The PDK used here is IHP SG13G2 with a modified .lib file: the timing, capacitance and power values were changed, while the .lef, .gds and wire RC files are unchanged. All results below are for the modified .lib, and differ from what the original PDK gives.

File: config.mk
export PLATFORM = ihp-sg13g2
export DESIGN_NAME = leds_pwm
export DESIGN_NICKNAME = d
export VERILOG_FILES = /design/src/rtl/leds_pwm_pkg.sv /design/src/rtl/leds_pwm_channel.sv /design/src/rtl/leds_pwm.sv
export SDC_FILE = /design/constraint.sdc
export NUM_CORES = 1
export LEC_CHECK = 0
export ABC_AREA = 1
export ABC_CLOCK_PERIOD_IN_PS = 2750
export BUFFER_PORTS_ARGS = -buffer_cell sg13g2_buf_4
export CAP_MARGIN = 20
export CORE_MARGIN = 20
export CORE_UTILIZATION = 62
export DETAILED_ROUTE_END_ITERATION = 16
export GPL_TIMING_DRIVEN = 0
export HOLD_SLACK_MARGIN = 0.1
export LIB_FILES = /design/modified/sg13g2_stdcell_typ_1p20V_25C.lib
export PLACE_DENSITY = 0.92
export SETUP_SLACK_MARGIN = 0.1
export SLEW_MARGIN = 10
export SYNTH_ARGS = -nofsm -noshare
export SYNTH_HDL_FRONTEND = slang
export SYNTH_SLANG_ARGS = --single-unit
export TNS_END_PERCENT = 50
File: constraint.sdc
create_clock -name clk -period 2.75 [get_ports clk]
set_input_delay 0.1375 -clock clk [delete_from_list [all_inputs] [get_ports clk]]
set_output_delay 0.1375 -clock clk [all_outputs]
set_load 0.01 [all_outputs]
File: src/rtl/leds_pwm_pkg.sv
// Shared register offsets, constants and the PWM compare helper for the
// leds_pwm LED peripheral.
package leds_pwm_pkg;

  // Register offsets relative to BASE_ADDR.
  localparam logic [7:0] OFS_DATA  = 8'd0;
  localparam logic [7:0] OFS_BLINK = 8'd1;
  localparam logic [7:0] OFS_PRESC = 8'd2;
  localparam logic [7:0] OFS_DUTY0 = 8'd3;

  // A duty value of all ones means "always on" rather than 255/256.
  localparam logic [7:0] DUTY_FULL = 8'hFF;

  // PWM compare: full duty is solid on, otherwise on while the counter is
  // below the active duty value (duty 0 is therefore solid off).
  function automatic logic pwm_on(input logic [7:0] duty_act,
                                  input logic [7:0] cnt);
    return (duty_act == DUTY_FULL) || (cnt < duty_act);
  endfunction

endpackage

File: src/rtl/leds_pwm_channel.sv
// One LED channel: DUTY register, period-aligned shadow copy, comparator and
// the registered LED drive.
module leds_pwm_channel
  import leds_pwm_pkg::*;
(
  input  logic       clk,
  input  logic       rst,
  input  logic       duty_we,
  input  logic [7:0] din,
  input  logic       period_start,
  input  logic [7:0] pwm_cnt,
  input  logic       gate,
  output logic [7:0] duty,
  output logic       led
);

  logic [7:0] duty_act;

  // Bus-visible DUTY register, written directly by the CPU.
  always_ff @(posedge clk) begin
    if (rst) begin
      duty <= DUTY_FULL;
    end else if (duty_we) begin
      duty <= din;
    end
  end

  // Shadow copy loaded only at period start; a write landing on that same
  // edge is not yet in duty, so the old value is captured.
  always_ff @(posedge clk) begin
    if (rst) begin
      duty_act <= DUTY_FULL;
    end else if (period_start) begin
      duty_act <= duty;
    end
  end

  // Registered LED drive: enable/blink gate ANDed with the PWM compare.
  always_ff @(posedge clk) begin
    if (rst) begin
      led <= 1'b0;
    end else begin
      led <= gate & pwm_on(duty_act, pwm_cnt);
    end
  end

endmodule

File: src/rtl/leds_pwm.sv
// Memory-mapped LED peripheral: N_CH channels with enable, 8-bit PWM
// brightness and optional blink. Owns address decode, DATA/BLINK/PRESC,
// the prescaler, the shared PWM counter and the blink timebase.
//
// Bus handshake: there is no valid/ready pair. A write is a single-cycle
// write_en pulse and always completes on that clock edge; reads are purely
// combinational from addr, so dout is valid in the same cycle addr is.
module leds_pwm
  import leds_pwm_pkg::*;
#(
  parameter logic [7:0] BASE_ADDR = 8'h0A,
  parameter int          N_CH      = 8,
  parameter int          BLINK_DIV = 4
) (
  input  logic            clk,
  input  logic            rst,
  input  logic [7:0]      addr,
  input  logic            write_en,
  input  logic [7:0]      din,
  output logic [7:0]      dout,
  output logic [N_CH-1:0] leds
);

  localparam logic [7:0] WIN_SIZE   = 8'(3 + N_CH);
  localparam logic [7:0] BLINK_LAST = 8'(BLINK_DIV - 1);

  // Address decode
  logic [7:0]      offset;
  logic            in_window;
  logic            wr;
  logic            wr_data;
  logic            wr_blink;
  logic            wr_presc;
  logic [N_CH-1:0] wr_duty;

  // Control registers
  logic [N_CH-1:0] data;
  logic [N_CH-1:0] blink;
  logic [7:0]      presc;

  // Timebase
  logic [7:0]      presc_cnt;
  logic            tick;
  logic [7:0]      pwm_cnt;
  logic            period_start;
  logic [7:0]      blink_cnt;
  logic            blink_phase;

  // Per-channel wiring
  logic [N_CH-1:0] gate;
  logic [7:0]      duty_bus [N_CH];

  // The lower bound check keeps addresses below the window from wrapping
  // into it through the subtraction.
  assign offset    = addr - BASE_ADDR;
  assign in_window = (addr >= BASE_ADDR) && (offset < WIN_SIZE);
  assign wr        = write_en & in_window;
  assign wr_data   = wr & (offset == OFS_DATA);
  assign wr_blink  = wr & (offset == OFS_BLINK);
  assign wr_presc  = wr & (offset == OFS_PRESC);

  // DATA register: per-channel enable; offset-0 writes act as the old latch.
  always_ff @(posedge clk) begin
    if (rst) begin
      data <= '0;
    end else if (wr_data) begin
      data <= din[N_CH-1:0];
    end
  end

  // BLINK register: per-channel blink enable.
  always_ff @(posedge clk) begin
    if (rst) begin
      blink <= '0;
    end else if (wr_blink) begin
      blink <= din[N_CH-1:0];
    end
  end

  // PRESC register: PWM step length minus one.
  always_ff @(posedge clk) begin
    if (rst) begin
      presc <= '0;
    end else if (wr_presc) begin
      presc <= din;
    end
  end

  assign tick = (presc_cnt == presc);

  // Prescaler: counts 0..presc, restarted whenever PRESC is rewritten so a
  // new step length starts from a clean boundary.
  always_ff @(posedge clk) begin
    if (rst) begin
      presc_cnt <= '0;
    end else if (wr_presc || tick) begin
      presc_cnt <= '0;
    end else begin
      presc_cnt <= presc_cnt + 8'd1;
    end
  end

  assign period_start = tick & (pwm_cnt == 8'hFF);

  // Shared PWM counter: one step per tick, natural FF->00 wrap.
  always_ff @(posedge clk) begin
    if (rst) begin
      pwm_cnt <= '0;
    end else if (tick) begin
      pwm_cnt <= pwm_cnt + 8'd1;
    end
  end

  // Blink timebase: counts PWM periods and flips the phase every BLINK_DIV.
  always_ff @(posedge clk) begin
    if (rst) begin
      blink_cnt   <= '0;
      blink_phase <= 1'b1;
    end else if (period_start) begin
      if (blink_cnt == BLINK_LAST) begin
        blink_cnt   <= '0;
        blink_phase <= ~blink_phase;
      end else begin
        blink_cnt <= blink_cnt + 8'd1;
      end
    end
  end

  // Channel array: each gets its own DUTY write strobe and enable gate.
  for (genvar i = 0; i < N_CH; i++) begin : g_ch
    assign wr_duty[i] = wr & (offset == OFS_DUTY0 + 8'(i));
    assign gate[i]    = data[i] & (~blink[i] | blink_phase);

    leds_pwm_channel u_ch (
      .clk          (clk),
      .rst          (rst),
      .duty_we      (wr_duty[i]),
      .din          (din),
      .period_start (period_start),
      .pwm_cnt      (pwm_cnt),
      .gate         (gate[i]),
      .duty         (duty_bus[i]),
      .led          (leds[i])
    );
  end

  // Read mux: zero-extended register value, 0 outside the window.
  always_comb begin
    dout = 8'h00;
    if (in_window) begin
      if (offset == OFS_DATA) begin
        dout = 8'(data);
      end else if (offset == OFS_BLINK) begin
        dout = 8'(blink);
      end else if (offset == OFS_PRESC) begin
        dout = presc;
      end else begin
        for (int i = 0; i < N_CH; i++) begin
          if (offset == OFS_DUTY0 + 8'(i)) begin
            dout = duty_bus[i];
          end
        end
      end
    end
  end

endmodule
File: ihp-sg13g2_excerpts/config.mk
# Excerpt of ihp-sg13g2/config.mk
# A value set with ?= is a default, which the design's own settings replace.
export DONT_USE_CELLS += \
sg13g2_lgcp_1 \
sg13g2_sighold \
sg13g2_slgcp_1 \
sg13g2_dfrbp_2
export IO_PLACER_V ?= Metal2
export IO_PLACER_H ?= Metal3
export CORE_MARGIN ?= 17.5
export PLACE_DENSITY ?= 0.65
export MIN_ROUTING_LAYER    ?= Metal2
export MAX_ROUTING_LAYER    ?= Metal5
File: ihp-sg13g2_excerpts/tech.lef
# Excerpt of ihp-sg13g2/lef/sg13g2_tech.lef
LAYER Metal1
  TYPE ROUTING ;
  DIRECTION HORIZONTAL ;
  PITCH 0.42 ;
  WIDTH 0.16 ;
END Metal1
LAYER Metal2
  TYPE ROUTING ;
  DIRECTION VERTICAL ;
  PITCH 0.48 ;
  WIDTH 0.20 ;
END Metal2
LAYER Metal3
  TYPE ROUTING ;
  DIRECTION HORIZONTAL ;
  PITCH 0.42 ;
  WIDTH 0.20 ;
END Metal3
LAYER Metal4
  TYPE ROUTING ;
  DIRECTION VERTICAL ;
  PITCH 0.48 ;
  WIDTH 0.20 ;
END Metal4
LAYER Metal5
  TYPE ROUTING ;
  DIRECTION HORIZONTAL ;
  PITCH 0.42 ;
  WIDTH 0.20 ;
END Metal5
# Excerpt of ihp-sg13g2/lef/sg13g2_stdcell.lef
SITE CoreSite
  CLASS CORE ;
  SIZE 0.48 BY 3.78 ;
END CoreSite
File: ihp-sg13g2_excerpts/setRC.tcl
# Excerpt of ihp-sg13g2/setRC.tcl
# kohm/um and pF/um, for estimates until the routed wires are extracted.
set_layer_rc -layer Metal2 -resistance 2.53519E-03 -capacitance 1.69121E-04
set_layer_rc -layer Metal3 -resistance 1.54329E-03 -capacitance 1.82832E-04
set_layer_rc -layer Metal4 -resistance 6.31424E-04 -capacitance 1.66454E-04
set_layer_rc -layer Metal5 -resistance 6.84051E-04 -capacitance 8.57431E-05
set_wire_rc -signal -resistance 2.07259E-03 -capacitance 1.73072E-04
set_wire_rc -clock -resistance 2.48603E-03 -capacitance 1.44812E-04
File: ihp-sg13g2_excerpts/modified/cells.lib
/* modified .lib (not the original values) */
/* Excerpt of the modified library that the flow read. Cells: for some kinds of gate, the type with
   the most total area after synthesis of run 1. It also covers part of the worst setup path after
   synthesis of run 1. Some of that path's arcs have their delay table, with only the index points
   near the path's slews and loads. The other tables are samples, cut to their first index points.
   Other cells, attributes and tables are omitted. */
/* /design/modified/sg13g2_stdcell_typ_1p20V_25C.lib (modified) */
library (sg13g2_stdcell_typ_1p20V_25C) {
  delay_model : table_lookup;
  capacitive_load_unit (1,pf);
  leakage_power_unit : "1pW";
  time_unit : "1ns";
  voltage_unit : "1V";
  nom_voltage : 1.2;
  power_lut_template (POWER_7x7ds1) {
    variable_1 : input_transition_time;
    variable_2 : total_output_net_capacitance;
  }
  lu_table_template (TIMING_DELAY_7x7ds1) {
    variable_1 : input_net_transition;
    variable_2 : total_output_net_capacitance;
  }
  power_lut_template (passive_POWER_7x1ds1) {
    variable_1 : input_transition_time;
  }
  cell (sg13g2_a21oi_1) {
    area : 9.072;
    cell_leakage_power : 105.319;
    pin (Y) {
      direction : "output";
      function : "!((A1*A2)+B1)";
      timing () {
        related_pin : "A1";
        timing_sense : negative_unate;
        timing_type : combinational;
        cell_rise (TIMING_DELAY_7x7ds1) {
          index_1 ("0.0186, 0.0966, 0.174");
          index_2 ("0.001, 0.0234, 0.039");
          values ( \
            "0.0511321, 0.194786, 0.292922", \
            "0.0791861, 0.230167, 0.328765", \
            "0.0945429, 0.259913, 0.359765" \
          );
        }
      }
      internal_power () {
        related_pin : "B1";
        rise_power (POWER_7x7ds1) {
          index_1 ("0.0186, 0.0966");
          index_2 ("0.001, 0.0234, 0.039");
          values ( \
            "0.00291031, 0.00349098, 0.00343741", \
            "0.00283317, 0.00316801, 0.00323034" \
          );
        }
      }
    }
    pin (A1) {
      direction : "input";
      capacitance : 0.00210974;
    }
    pin (A2) {
      direction : "input";
      capacitance : 0.00213464;
    }
    pin (B1) {
      direction : "input";
      capacitance : 0.0020148;
    }
  }
  cell (sg13g2_and3_1) {
    area : 12.7008;
    cell_leakage_power : 178.928;
    pin (X) {
      direction : "output";
      function : "(A*B*C)";
      timing () {
        related_pin : "A";
        timing_sense : positive_unate;
        timing_type : combinational;
        cell_rise (TIMING_DELAY_7x7ds1) {
          index_1 ("0.0186, 0.0966");
          index_2 ("0.001, 0.0234");
          values ( \
            "0.0997894, 0.183714", \
            "0.135087, 0.219578" \
          );
        }
      }
    }
    pin (A) {
      direction : "input";
      capacitance : 0.00187643;
    }
    pin (B) {
      direction : "input";
      capacitance : 0.00186066;
    }
    pin (C) {
      direction : "input";
      capacitance : 0.00186664;
    }
  }
  cell (sg13g2_buf_8) {
    area : 23.5872;
    cell_leakage_power : 1177.57;
    pin (X) {
      direction : "output";
      function : "A";
      timing () {
        related_pin : "A";
        timing_sense : positive_unate;
        timing_type : combinational;
        cell_rise (TIMING_DELAY_7x7ds1) {
          index_1 ("0.0186, 0.0966, 0.174");
          index_2 ("0.001, 0.1872");
          values ( \
            "0.0703967, 0.162176", \
            "0.118035, 0.211296", \
            "0.149028, 0.244763" \
          );
        }
      }
    }
    pin (A) {
      direction : "input";
      capacitance : 0.00822315;
    }
  }
  cell (sg13g2_dfrbpq_1) {
    area : 48.9888;
    cell_leakage_power : 622.83;
    pin (Q) {
      direction : "output";
      function : "IQ";
      timing () {
        related_pin : "CLK";
        timing_sense : non_unate;
        timing_type : rising_edge;
        cell_rise (TIMING_DELAY_7x7ds1) {
          index_1 ("0.0186, 0.0966");
          index_2 ("0.001, 0.0234, 0.039");
          values ( \
            "0.267294, 0.378861, 0.452931", \
            "0.33154, 0.44409, 0.518359" \
          );
        }
      }
    }
    pin (CLK) {
      direction : "input";
      capacitance : 0.00202187;
      internal_power () {
        rise_power (passive_POWER_7x1ds1) {
          index_1 ("0.0186, 0.0966, 0.174");
          values ( \
            "0.0102735, 0.00991427, 0.00993882" \
          );
        }
      }
    }
    pin (D) {
      direction : "input";
      capacitance : 0.00103632;
    }
    pin (RESET_B) {
      direction : "input";
      capacitance : 0.00371326;
    }
    ff (IQ,IQN) {
      clear : "RESET_B'";
      clocked_on : "CLK";
      next_state : "D";
    }
  }
  cell (sg13g2_inv_1) {
    area : 5.4432;
    cell_leakage_power : 69.3035;
    pin (Y) {
      direction : "output";
      function : "!(A)";
    }
    pin (A) {
      direction : "input";
      capacitance : 0.00295347;
    }
  }
  cell (sg13g2_inv_16) {
    area : 34.4736;
    pin (Y) {
      direction : "output";
      function : "!(A)";
      timing () {
        related_pin : "A";
        timing_sense : negative_unate;
        timing_type : combinational;
        cell_fall (TIMING_DELAY_7x7ds1) {
          index_1 ("0.0186, 0.0966");
          index_2 ("0.001, 0.3744");
          values ( \
            "0.0295035, 0.118306", \
            "0.0540314, 0.189028" \
          );
        }
      }
    }
    pin (A) {
      direction : "input";
      capacitance : 0.0448468;
    }
  }
  cell (sg13g2_nand2_1) {
    area : 7.2576;
    cell_leakage_power : 147.867;
    pin (Y) {
      direction : "output";
      function : "!(A*B)";
    }
    pin (A) {
      direction : "input";
      capacitance : 0.00196243;
    }
    pin (B) {
      direction : "input";
      capacitance : 0.00202512;
    }
  }
  cell (sg13g2_nand2_2) {
    area : 10.8864;
    pin (Y) {
      direction : "output";
      function : "!(A*B)";
      timing () {
        related_pin : "A";
        timing_sense : negative_unate;
        timing_type : combinational;
        cell_rise (TIMING_DELAY_7x7ds1) {
          index_1 ("0.0186, 0.0966, 0.174");
          index_2 ("0.001, 0.0468");
          values ( \
            "0.033325, 0.14131", \
            "0.0635242, 0.210844", \
            "0.0781158, 0.26563" \
          );
        }
      }
    }
    pin (A) {
      direction : "input";
      capacitance : 0.0038023;
    }
    pin (B) {
      direction : "input";
      capacitance : 0.00388493;
    }
  }
  cell (sg13g2_nor2_1) {
    area : 7.2576;
    cell_leakage_power : 160.872;
    pin (Y) {
      direction : "output";
      function : "!(A+B)";
    }
    pin (A) {
      direction : "input";
      capacitance : 0.00294946;
    }
    pin (B) {
      direction : "input";
      capacitance : 0.00283149;
    }
  }
  cell (sg13g2_nor2_2) {
    area : 10.8864;
    pin (Y) {
      direction : "output";
      function : "!(A+B)";
      timing () {
        related_pin : "B";
        timing_sense : negative_unate;
        timing_type : combinational;
        cell_rise (TIMING_DELAY_7x7ds1) {
          index_1 ("0.0966, 0.174, 0.3294");
          index_2 ("0.001, 0.0234");
          values ( \
            "0.0892419, 0.230509", \
            "0.107513, 0.27959", \
            "0.132851, 0.354645" \
          );
        }
      }
    }
    pin (A) {
      direction : "input";
      capacitance : 0.00562922;
    }
    pin (B) {
      direction : "input";
      capacitance : 0.00543619;
    }
  }
  cell (sg13g2_o21ai_1) {
    area : 9.072;
    cell_leakage_power : 177.296;
    pin (Y) {
      direction : "output";
      function : "!((A1+A2)*B1)";
      timing () {
        related_pin : "A1";
        timing_sense : negative_unate;
        timing_type : combinational;
        cell_rise (TIMING_DELAY_7x7ds1) {
          index_1 ("0.0186, 0.0966, 0.174");
          index_2 ("0.001, 0.0234");
          values ( \
            "0.0735256, 0.24599", \
            "0.104883, 0.281635", \
            "0.125272, 0.312142" \
          );
        }
      }
      internal_power () {
        related_pin : "B1";
        rise_power (POWER_7x7ds1) {
          index_1 ("0.0186, 0.0966");
          index_2 ("0.001, 0.0234, 0.039");
          values ( \
            "0.00157079, 0.00204713, 0.00204006", \
            "0.00142854, 0.00182821, 0.00186435" \
          );
        }
      }
    }
    pin (A1) {
      direction : "input";
      capacitance : 0.00266352;
    }
    pin (A2) {
      direction : "input";
      capacitance : 0.00263907;
    }
    pin (B1) {
      direction : "input";
      capacitance : 0.00253561;
    }
  }
  cell (sg13g2_or3_1) {
    area : 12.7008;
    cell_leakage_power : 173.131;
    pin (X) {
      direction : "output";
      function : "(A+B+C)";
      timing () {
        related_pin : "A";
        timing_sense : positive_unate;
        timing_type : combinational;
        cell_rise (TIMING_DELAY_7x7ds1) {
          index_1 ("0.0186, 0.0966, 0.174");
          index_2 ("0.001, 0.0234, 0.039");
          values ( \
            "0.0639108, 0.130875, 0.174148", \
            "0.104388, 0.171742, 0.214976", \
            "0.131907, 0.200342, 0.243538" \
          );
        }
      }
    }
    pin (A) {
      direction : "input";
      capacitance : 0.00194567;
    }
    pin (B) {
      direction : "input";
      capacitance : 0.00189572;
    }
    pin (C) {
      direction : "input";
      capacitance : 0.00180231;
    }
  }
  cell (sg13g2_tiehi) {
    area : 7.2576;
    cell_leakage_power : 67.9373;
    pin (L_HI) {
      direction : "output";
      function : "1";
    }
  }
  cell (sg13g2_xor2_1) {
    area : 14.5152;
    cell_leakage_power : 297.555;
    pin (X) {
      direction : "output";
      function : "(A^B)";
      timing () {
        related_pin : "A";
        timing_sense : non_unate;
        timing_type : combinational;
        cell_rise (TIMING_DELAY_7x7ds1) {
          index_1 ("0.0186, 0.0966");
          index_2 ("0.001, 0.0234");
          values ( \
            "0.0734077, 0.238334", \
            "0.109175, 0.279709" \
          );
        }
      }
    }
    pin (A) {
      direction : "input";
      capacitance : 0.00494093;
    }
    pin (B) {
      direction : "input";
      capacitance : 0.00441662;
    }
  }
}
(results with the modified .lib)
# Yosys cells after proc, flatten, opt, wreduce, memory -nomap -nowiden

Cells that the tools add are included.

Flip-flop bits (word level): 185
Bits in latches: 0
RAM bits: 0
ROM bits: 0
Input bits: 19
Logic and storage cells: 138
Memories kept: 0

Add/sub/neg operators: 4
Multipliers: 0
Div/mod/pow operators: 0
Magnitude comparators: 10
Equality and inequality tests: 21
Shift operators: 0
Mux-type cells: 13
Bitwise operators: 46
Reduce and logical (&&, ||, !) cells: 13

Operators with widths:

| operator                                                          | number |
|---|---|
| two-way mux 8 bit                                                 | 13 |
| == test 8 bit, second input constant                              | 9 |
| less-than comparator 8 bit                                        | 8 |
| == test 8 x 3 -> 1 bit, second input constant                     | 4 |
| bitwise AND 1 bit                                                 | 29 |
| adder 8 x 1 -> 8 bit, second input constant                       | 3 |
| == test 8 x 2 -> 1 bit, second input constant                     | 3 |
| == test 8 x 4 -> 1 bit, second input constant                     | 3 |
| logical OR 1 bit                                                  | 9 |
| NOT 1 bit                                                         | 9 |
| == test 8 x 1 -> 1 bit, second input constant                     | 1 |
| == test 8 bit                                                     | 1 |
| greater-or-equal comparator 8 x 4 -> 1 bit, second input constant | 1 |
| logical NOT 8 bit                                                 | 1 |
| less-than comparator 8 x 4 -> 1 bit, second input constant        | 1 |
| bitwise OR 1 bit                                                  | 8 |
| subtractor 8 x 4 -> 8 bit, second input constant                  | 1 |
| AND reduction 2 bit                                               | 1 |
| OR reduction 2 bit                                                | 1 |
| logical AND 1 bit                                                 | 1 |

# Depth between registers and ports, before layout

Gate-level depths: netlist of run 1.

Depth in word-level cells: 14
Depth in mapped cells: 12
Mapped depth without buffers: 10

# Cells and area by module

From an unflattened synthesis of run 1, not the netlist that was laid out.

Cell total of the unflattened synthesis: 1264
Area, all modules: 18417.4 µm²

Modules (own cells, without submodules):

| module           | instances | cells each | area each (µm²) | seq. area each (µm²) |
|---|---|---|---|---|
| leds_pwm_channel | 8         | 95         | 1502.2          | 832.8 |
| leds_pwm         | 1         | 504        | 6399.4          | 2400.5 |

# Worst setup path after synthesis of run 1

Ideal clock, no wire load.

Kind: reg-to-reg
Start: register pwm_cnt[1]
End: register g_ch[0].u_ch.duty_act[2]
Arrival: 1.681 ns
Slack: 0.837 ns
Cell stages (with the launch flop): 13
Buffers on the path: 3
Cells stage by stage: dfrbpq_1 -> buf_8 -> nand2_2 -> inv_4 -> nand3_1 -> nor2_2 -> nand3_1 -> nor2_2 -> buf_8 -> inv_16 -> buf_16 -> nand2_2 -> nand3_1

Cells in the longest elaborated chain, start to end: 2

Ends and longest elaborated chain:

| what                     | line                   | RTL |
|---|---|---|
| start: declaration       | leds_pwm.sv:44         | `logic [7:0] pwm_cnt;` |
| start signal: assignment | leds_pwm.sv:110        | `pwm_cnt <= pwm_cnt + 8'd1;` |
| == test 8 bit            | leds_pwm.sv:103        | `assign period_start = tick & (pwm_cnt == 8'hFF);` |
| bitwise AND 1 bit        | leds_pwm.sv:103        |  |
| end signal: assignment   | leds_pwm_channel.sv:34 | `duty_act <= duty;` |
| end: declaration         | leds_pwm_channel.sv:17 | `logic [7:0] duty_act;` |

Every way passes these cells.
A chain may end at the register's enable or synchronous reset.

# Final worst setup path of run 1

Start: register pwm_cnt[0]
End: register pwm_cnt[6]

Cells in the longest elaborated chain, start to end: 1

Ends and longest elaborated chain:

| what                 | line |
|---|---|
| adder 8 x 1 -> 8 bit | leds_pwm.sv:110 |

Every way passes these cells.

# The excerpt's cells in the synthesized netlist of run 1

Instances and area:

| library cell                  | number | area of all instances (µm²) |
|---|---|---|
| dfrbpq_1                      | 185    | 9062.9 |
| o21ai_1                       | 157    | 1424.3 |
| a21oi_1                       | 128    | 1161.2 |
| nand2_1                       | 133    | 965.3 |
| inv_1                         | 141    | 767.5 |
| nand2_2                       | 69     | 751.2 |
| buf_8                         | 18     | 424.6 |
| or3_1                         | 27     | 342.9 |
| nor2_1                        | 46     | 333.8 |
| xor2_1                        | 10     | 145.2 |
| nor2_2                        | 12     | 130.6 |
| and3_1                        | 3      | 38.1 |
| inv_16                        | 1      | 34.5 |
| tiehi                         | 1      | 7.3 |
| types not in the excerpt (22) | 293    | 3099.3 |
| total                         | 1224   | 18688.7 |

# Worst setup path after synthesis of run 1, arc by arc

Ideal clock, no wire load.

Kind: reg-to-reg
Launch clock arrival: 0.0000 ns

Arc by arc:

| library cell | arc      | edge in and out | slew at the input (ns) | fanout | output load (pF) | arc delay (ns) |
|---|---|---|---|---|---|---|
| dfrbpq_1     | CLK -> Q | rise -> rise    | 0.0000                 | 1      | 0.0084           | 0.2886 |
| buf_8        | A -> X   | rise -> rise    | 0.0776                 | 5      | 0.0143           | 0.1131 |
| nand2_2      | B -> Y   | rise -> fall    | 0.0297                 | 2      | 0.0140           | 0.1072 |
| inv_4        | A -> Y   | fall -> rise    | 0.1077                 | 3      | 0.0063           | 0.0588 |
| nand3_1      | A -> Y   | rise -> fall    | 0.0465                 | 1      | 0.0053           | 0.1303 |
| nor2_2       | B -> Y   | fall -> rise    | 0.1177                 | 3      | 0.0058           | 0.1263 |
| nand3_1      | A -> Y   | rise -> fall    | 0.1026                 | 2      | 0.0070           | 0.1806 |
| nor2_2       | B -> Y   | fall -> rise    | 0.1529                 | 1      | 0.0084           | 0.1563 |
| buf_8        | A -> X   | rise -> rise    | 0.1293                 | 10     | 0.1082           | 0.1854 |
| inv_16       | A -> Y   | rise -> fall    | 0.0872                 | 9      | 0.1165           | 0.0911 |
| buf_16       | A -> X   | fall -> fall    | 0.0636                 | 10     | 0.0374           | 0.1147 |
| nand2_2      | A -> Y   | fall -> rise    | 0.0308                 | 1      | 0.0020           | 0.0405 |
| nand3_1      | A -> Y   | rise -> fall    | 0.0495                 | 1      | 0.0010           | 0.0885 |

Arrival: 1.6814 ns
Required time: 2.5188 ns
Slack: 0.8374 ns

(results with the modified .lib)
==> impl_metrics.env, run 1 <==
export IMPL_grt_usage=0.135
export IMPL_routedWlPerCell_um=31.4
export IMPL_setup_violations=4
export IMPL_antenna_left=0
export IMPL_leakagePower_nw=821
export IMPL_final_cell_count_no_fill=1606
export IMPL_reg2reg_slack_ns=-0.18
export IMPL_grt_first_pass_wirelength_um=69500
export IMPL_pwr_share_comb=0.038
export IMPL_synth_cell_types=36
export IMPL_layout_setup_ws_ns=-0.184
export IMPL_syn_to_final_growth_pct=25.4
export IMPL_grt_max_degree=17
export IMPL_r2r_end="pwm_cnt[6]$_SDFFE_PP0P_"
export IMPL_finalHoldViolCount=0
export IMPL_synth_area_leader_cell="dfrbpq_1"
export IMPL_die_y_um=214
export IMPL_insertion_delay_ns=0.48
export IMPL_cts_sinks=185
export IMPL_synth_yosys_seq_area_share=0.485
export IMPL_p_total_w=0.00533
export IMPL_ys_seq_elements=185
export IMPL_finalClockSkew_ns=0.00660
export IMPL_final_cell_area_mm2=0.0234
export IMPL_cts_buffers=49
export IMPL_synthCells=1224
export IMPL_grt_overflow_total=0
export IMPL_worstSetupEndpoint="pwm_cnt[6]$_SDFFE_PP0P_"
export IMPL_gp_congestion=0.552
export IMPL_whs_path_depth=4
export IMPL_start_util=0.634
export IMPL_vias=10800
export IMPL_worstSetupStartpointType="flop"
export IMPL_crit_type="reg2reg"
export IMPL_rr_worst_depth=21
export IMPL_post_drt_via_cell_ratio=6.75
export IMPL_port_buffers=31
export IMPL_dieArea_mm2=0.0456
export IMPL_p_per_area_mw_per_mm2=228
export IMPL_firstDrtPassIters=5
export IMPL_min_period_over_period=1.07
export IMPL_antenna_found_initial=0
export IMPL_yosys_warnings=1
export IMPL_rsz0062_at_grt="yes"
export IMPL_clkPwrFrac=0.374
export IMPL_critPathMaxFanout=4
export IMPL_arrival_ns=3.17
export IMPL_hold_class="in2reg"
export IMPL_peakVddDrop_uv=5420
export IMPL_fin_crit_ns=2.93
export IMPL_p_seq_frac=0.588
export IMPL_drv_fanout=1
export IMPL_dp_cells=1507
export IMPL_dr_first_iter_drc_count=1128
export IMPL_p_sw_frac=0.178
export IMPL_clk_pin_slew_worst_paths_ns=0.04
export IMPL_nets=1620
export IMPL_slew_headroom=0.838
export IMPL_synth_area_leaders="dfrbpq_1, o21ai_1, a21oi_1"
export IMPL_drv_slew=0
export IMPL_top_level_ports=35
export IMPL_crit_path_end_kind="flop"
export IMPL_required_ns=2.98
export IMPL_p_int_w=0.00439
export IMPL_cts_tree="built"
export IMPL_drive_gt1_frac=0.163
export IMPL_avgSynthCellArea_um2=15.3
export IMPL_tightest_slew_ns=0.407
export IMPL_core_area_mm2=0.0295
export IMPL_cts_root_buf="buf_8"
export IMPL_holdWs_ns=0.151
export IMPL_die_w_um=214
export IMPL_taps=0
export IMPL_htreeDepth=5
export IMPL_p_switching_w=0.000947
export IMPL_wl_metal4_um=8580
export IMPL_clockBufferDepth=3
export IMPL_violations="fanout limit, setup timing"
export IMPL_place_area_mm2=0.0210
export IMPL_n_antenna_cell=0
export IMPL_outcome="finished, violations left"
export IMPL_max_freq_ghz=0.341
export IMPL_synthesis_area_mm2=0.0187
export IMPL_rows=45
export IMPL_timing_rr_start="pwm_cnt[0]$_SDFFE_PP0P_"
export IMPL_drt_metal2_wl_um=21400
export IMPL_routed_wl_um=50400
export IMPL_metal3_length_um=19700
export IMPL_dp_hpwl_um=33600
export IMPL_drcViolationCount=0
export IMPL_cap_violations=0
export IMPL_cp_startpoint="pwm_cnt[0]$_SDFFE_PP0P_"
export IMPL_yosysTopAreaCellShare=0.485
export IMPL_first_global_vias=9809
==> registers in the layout, summed over array words and instances (netlist names) <==
signal and cells:
g_ch.u_ch.duty 64, g_ch.u_ch.duty_act 64, blink 8, blink_cnt 8, data 8, g_ch.u_ch.led 8
presc 8, presc_cnt 8, pwm_cnt 8, blink_phase 1
==> worst min-delay path by stage <==
stage / from / endpoint / slack [ns]
6_report: rst / g_ch[0].u_ch.duty[6]$_SDFFE_PP1P_ / 0.15
5_1_grt: rst / g_ch[0].u_ch.duty[6]$_SDFFE_PP1P_ / 0.11
3_5_place_dp: din[0] / presc[0]$_SDFFE_PP0P_ / 0.40
2_1_floorplan: din[0] / presc[0]$_SDFFE_PP0P_ / 0.31
3_3_place_gp: din[3] / presc[3]$_SDFFE_PP0P_ / 0.40
4_1_cts: rst / g_ch[0].u_ch.duty[6]$_SDFFE_PP1P_ / 0.10
==> power by group through the flow <==
stage | registers [W] | clock network (W) | logic [W]
CTS | 0.00314 | 0.00196 | 0.000180
finish | 0.00314 | 0.00199 | 0.000201
global route | 0.00314 | 0.00211 | 0.000217
global placement | 0.00317 | 0 | 0.000155
detailed placement | 0.00317 | 0 | 0.000172
floorplan | 0.00317 | 0 | 0.000101
==> cell type report <==
class | instances | area [um2]
plain buffers | 92 | 1270
clock buffers | 56 | 1550
fillers | 1002 | 6030
inverters | 149 | 875
multi-input cells | 796 | 7500
flip-flops and latches | 185 | 9060
tie cells | 185 | 1340
repair buffers | 143 | 1830
==> cell usage after synthesis <==
master and n:
a21o_1 2, a21oi_1 128, a21oi_2 4, a221oi_1 8, a22oi_1 39, and2_1 3
and3_1 3, buf_1 50, buf_16 7, buf_2 9, buf_4 9, buf_8 18
dfrbpq_1 185, inv_1 141, inv_16 1, inv_2 3, inv_4 3, inv_8 1
nand2_1 133, nand2_2 69, nand2b_1 11, nand3_1 93, nand4_1 16, nor2_1 46
nor2_2 12, nor2b_1 4, nor2b_2 2, nor3_1 9, nor4_1 2, o21ai_1 157
or2_1 11, or3_1 27, or4_1 2, tiehi 1, xnor2_1 5, xor2_1 10
==> cell usage in the layout (no fill, tap or decap), types with 3 or more instances in the layout <==
master         count
nand2_2           86
nor3_1             8
buf_4             46
or2_1             11
a21oi_2            4
xor2_1            10
buf_8             55
inv_1            141
xnor2_1            5
nand2_1          116
a21oi_1          128
buf_1            136
dlygate4sd3_1      8
nand2b_1          11
nand4_1           16
buf_16            32
a22oi_1           39
or3_1             27
o21ai_1          157
buf_2             14
inv_4              3
nor2_2            13
nor2b_1            4
nor2_1            45
inv_2              3
and3_1             3
nand3_1           93
tiehi            185
a221oi_1           8
dfrbpq_1         185
and2_1             3
==> kinds of logic (layout without fill, tap and decap cells) <==
| logic type | count (synthesis) | after routing | synth area share |
|---|---|---|---|
| AOI/OAI and AO/OA | 338 | 338 | 0.172 |
| xor gates and xnor gates | 15 | 15 | 0.0117 |
| buffers and inverters | 242 | 440 | 0.117 |
| DFF | 185 | 185 | 0.485 |
| other | 1 | 185 | 0.000388 |
| and+or+nand+nor | 443 | 443 | 0.214 |
==> what timing repair did <==
action / CTS / global route
setup buffers: 18 / 19
endpoints found under the setup margin: 72 / 74
pin swaps: 4 / 9
hold buffers: 8 / 0
endpoints found under the hold margin: 21 / 0
gates resized for setup: 15 / 62
gates cloned: 0 / 0
==> worst max-delay path: stages (launching register included) <==
cell	delay [ns]
dfrbpq_1	0.37
nand2_2	0.19
inv_4	0.07
nand3_1	0.18
nor2_2	0.15
buf_1	0.13
buf_1	0.10
buf_1	0.10
buf_1	0.09
buf_1	0.08
buf_1	0.10
buf_1	0.10
buf_1	0.09
buf_1	0.08
buf_1	0.09
buf_2	0.11
buf_8	0.10
buf_8	0.08
buf_8	0.08
and2_1	0.11
o21ai_1	0.11
nor2_2	0.18
==> per-stage QoR <==
step            util  worst slack [ns]  setup TNS (ns)
3_5_place_dp   0.711             -1.21          -74.88
3_3_place_gp   0.695             0.369               0
4_1_cts        0.776            0.0948               0
2_1_floorplan      -             0.837               0
5_1_grt        0.795            -0.345           -3.29
6_report       0.795            -0.184          -0.432
==> layer usage <==
| layer | vias up | part of all wire | track usage |
|---|---|---|---|
| Metal5 | - | 0.012 | 0.000538 |
| Metal2 | 4889 | 0.43 | 0.323 |
| Metal4 | 96 | 0.17 | 0.0381 |
| Metal1 | 4808 | - | - |
| Metal3 | 1041 | 0.39 | 0.199 |
(Power assumes the default switching activity.)
==> run 2: changes to the inputs <==
- CELL_PAD_IN_SITES_DETAIL_PLACEMENT: unset -> 2
- CELL_PAD_IN_SITES_GLOBAL_PLACEMENT: unset -> 2
- CORE_UTILIZATION: 62 -> 37
- PLACE_DENSITY: 0.92 -> 0.83
(results with the modified .lib)
==> impl_metrics.env, run 2 (same netlist as run 1, synthesis figures left out) <==
export IMPL_finalClockSkew_ns=0.0113
export IMPL_die_w_um=265
export IMPL_gp_congestion=0.491
export IMPL_layout_commonest_cell="tiehi"
export IMPL_finalHoldViolCount=0
export IMPL_dr_first_iter_drc_count=563
export IMPL_leakagePower_nw=2150
export IMPL_insertion_delay_ns=0.49
export IMPL_routed_wl_um=54000
export IMPL_min_period_over_period=0.921
export IMPL_final_cell_mix="tiehi, dfrbpq_1, o21ai_1"
export IMPL_antenna_left=0
export IMPL_final_cell_count_no_fill=1591
export IMPL_core_area_mm2=0.0491
export IMPL_worstSetupStartpointType="flop"
export IMPL_crit_path_end_kind="flop"
export IMPL_dieArea_mm2=0.0701
export IMPL_cts_tree="built"
export IMPL_p_total_w=0.00536
export IMPL_vias=9669
export IMPL_drt_metal2_wl_um=27800
export IMPL_highest_layer="Metal5"
export IMPL_required_ns=3.00
export IMPL_firstDrtPassIters=4
export IMPL_drive_gt1_frac=0.147
export IMPL_hold_class="in2reg"
export IMPL_reg_top3="g_ch.u_ch.duty (64), g_ch.u_ch.duty_act (64)"
export IMPL_htreeDepth=5
export IMPL_grt_max_degree=17
export IMPL_clk_pin_slew_worst_paths_ns=0.03
export IMPL_wl_metal4_um=2540
export IMPL_n_antenna_cell=0
export IMPL_clockBufferDepth=3
export IMPL_grt_overflow_total=0
export IMPL_cts_sinks=185
export IMPL_dp_cells=1507
export IMPL_taps=0
export IMPL_violations="fanout limit"
export IMPL_rows=58
export IMPL_cts_buffers=49
export IMPL_port_buffers=31
export IMPL_peakVddDrop_uv=9590
export IMPL_top_level_ports=35
export IMPL_routedWlPerCell_um=33.9
export IMPL_nets=1605
export IMPL_syn_to_final_growth_pct=23.3
export IMPL_cap_violations=0
export IMPL_drcViolationCount=0
export IMPL_drv_fanout=1
export IMPL_whs_path_depth=6
export IMPL_arrival_ns=2.79
export IMPL_max_freq_ghz=0.395
export IMPL_critPathMaxFanout=8
export IMPL_post_drt_via_cell_ratio=6.08
export IMPL_rr_worst_depth=14
export IMPL_start_util=0.380
export IMPL_grt_usage=0.102
export IMPL_drv_slew=0
export IMPL_outcome="finished, violations left"
export IMPL_die_y_um=265
export IMPL_fin_crit_ns=2.53
export IMPL_slew_headroom=0.813
export IMPL_cts_root_buf="buf_8"
export IMPL_grt_first_pass_wirelength_um=79300
export IMPL_rsz0062_at_grt="yes"
export IMPL_antenna_found_initial=0
export IMPL_dp_hpwl_um=42000
export IMPL_setup_violations=0
export IMPL_metal3_length_um=23700
export IMPL_crit_type="reg2reg"
export IMPL_first_global_vias=10100
export IMPL_tightest_slew_ns=0.470
export IMPL_p_per_area_mw_per_mm2=232
export IMPL_nFillCells=3221
run 2: stage by stage:
stage | setup TNS, ns | hold slack, ns | util | instance area (um2) | worst slack, ns
floorplan | 0 | 0.308 | - | 20000 | 0.837
global placement | 0 | 0.404 | 0.417 | 20500 | 0.0926
detailed placement | -99.67 | 0.403 | 0.427 | 21000 | -1.54
CTS | 0 | 0.297 | 0.465 | 22800 | 0.0834
global route | 0 | 0.341 | 0.469 | 23100 | 0.0297
finish | 0 | 0.305 | 0.469 | 23100 | 0.217
run 2: layout make-up:
class	instances	area, um2	area share
Clock buffer	56	1550	0.0675
Sequential cell	185	9060	0.393
Multi-Input combinational cell	796	7440	0.323
Timing Repair Buffer	127	1450	0.0631
Buffer	93	1320	0.0571
Inverter	149	875	0.0379
Tie cell	185	1340	0.0582
run 2: layer usage:
metal,vias up,global-route usage
Metal5,-,0
Metal4,5,0.00372
Metal3,266,0.160
Metal2,4613,0.256
Metal1,4785,-
run 2: what timing repair did:
item                       CTS  global route
setup buffers                5            14
gates resized for setup     19            12
hold buffers                 9             0
setup endpoints to repair   72            62
hold endpoints to repair    19             0
pin swaps                    4             4
run 2: path summary, 6_finish.rpt:
kind                                startpoint                                    end  slack [ns]
max                    pwm_cnt[1]$_SDFFE_PP0P_  g_ch[6].u_ch.duty_act[3]$_SDFFE_PP1P_        0.22
min                                   write_en                  presc[0]$_SDFFE_PP0P_        0.30
max reg2reg            pwm_cnt[1]$_SDFFE_PP0P_  g_ch[6].u_ch.duty_act[3]$_SDFFE_PP1P_        0.22
min reg2reg  g_ch[4].u_ch.duty[0]$_SDFFE_PP1P_      g_ch[4].u_ch.duty[0]$_SDFFE_PP1P_        0.52
run 2: critical path, stage by stage, from the launching register on:
cell and delay [ns]:
dfrbpq_1 0.32, buf_8 0.12, nand2_2 0.11, inv_4 0.06
nand3_1 0.15, nor2_2 0.17, nand3_1 0.25, nor2_2 0.20
buf_8 0.16, buf_16 0.11, buf_1 0.12, buf_8 0.10
buf_1 0.16, nand2_1 0.17, nand3_1 0.11
run 2: where the power goes:
group,total (W),switching (W),internal (W)
combinational,0.000206,0.000150,0.0000560
clock,0.00201,0.000813,0.00120
sequential,0.00314,0.00000314,0.00314
total,0.00536,0.000966,0.00439
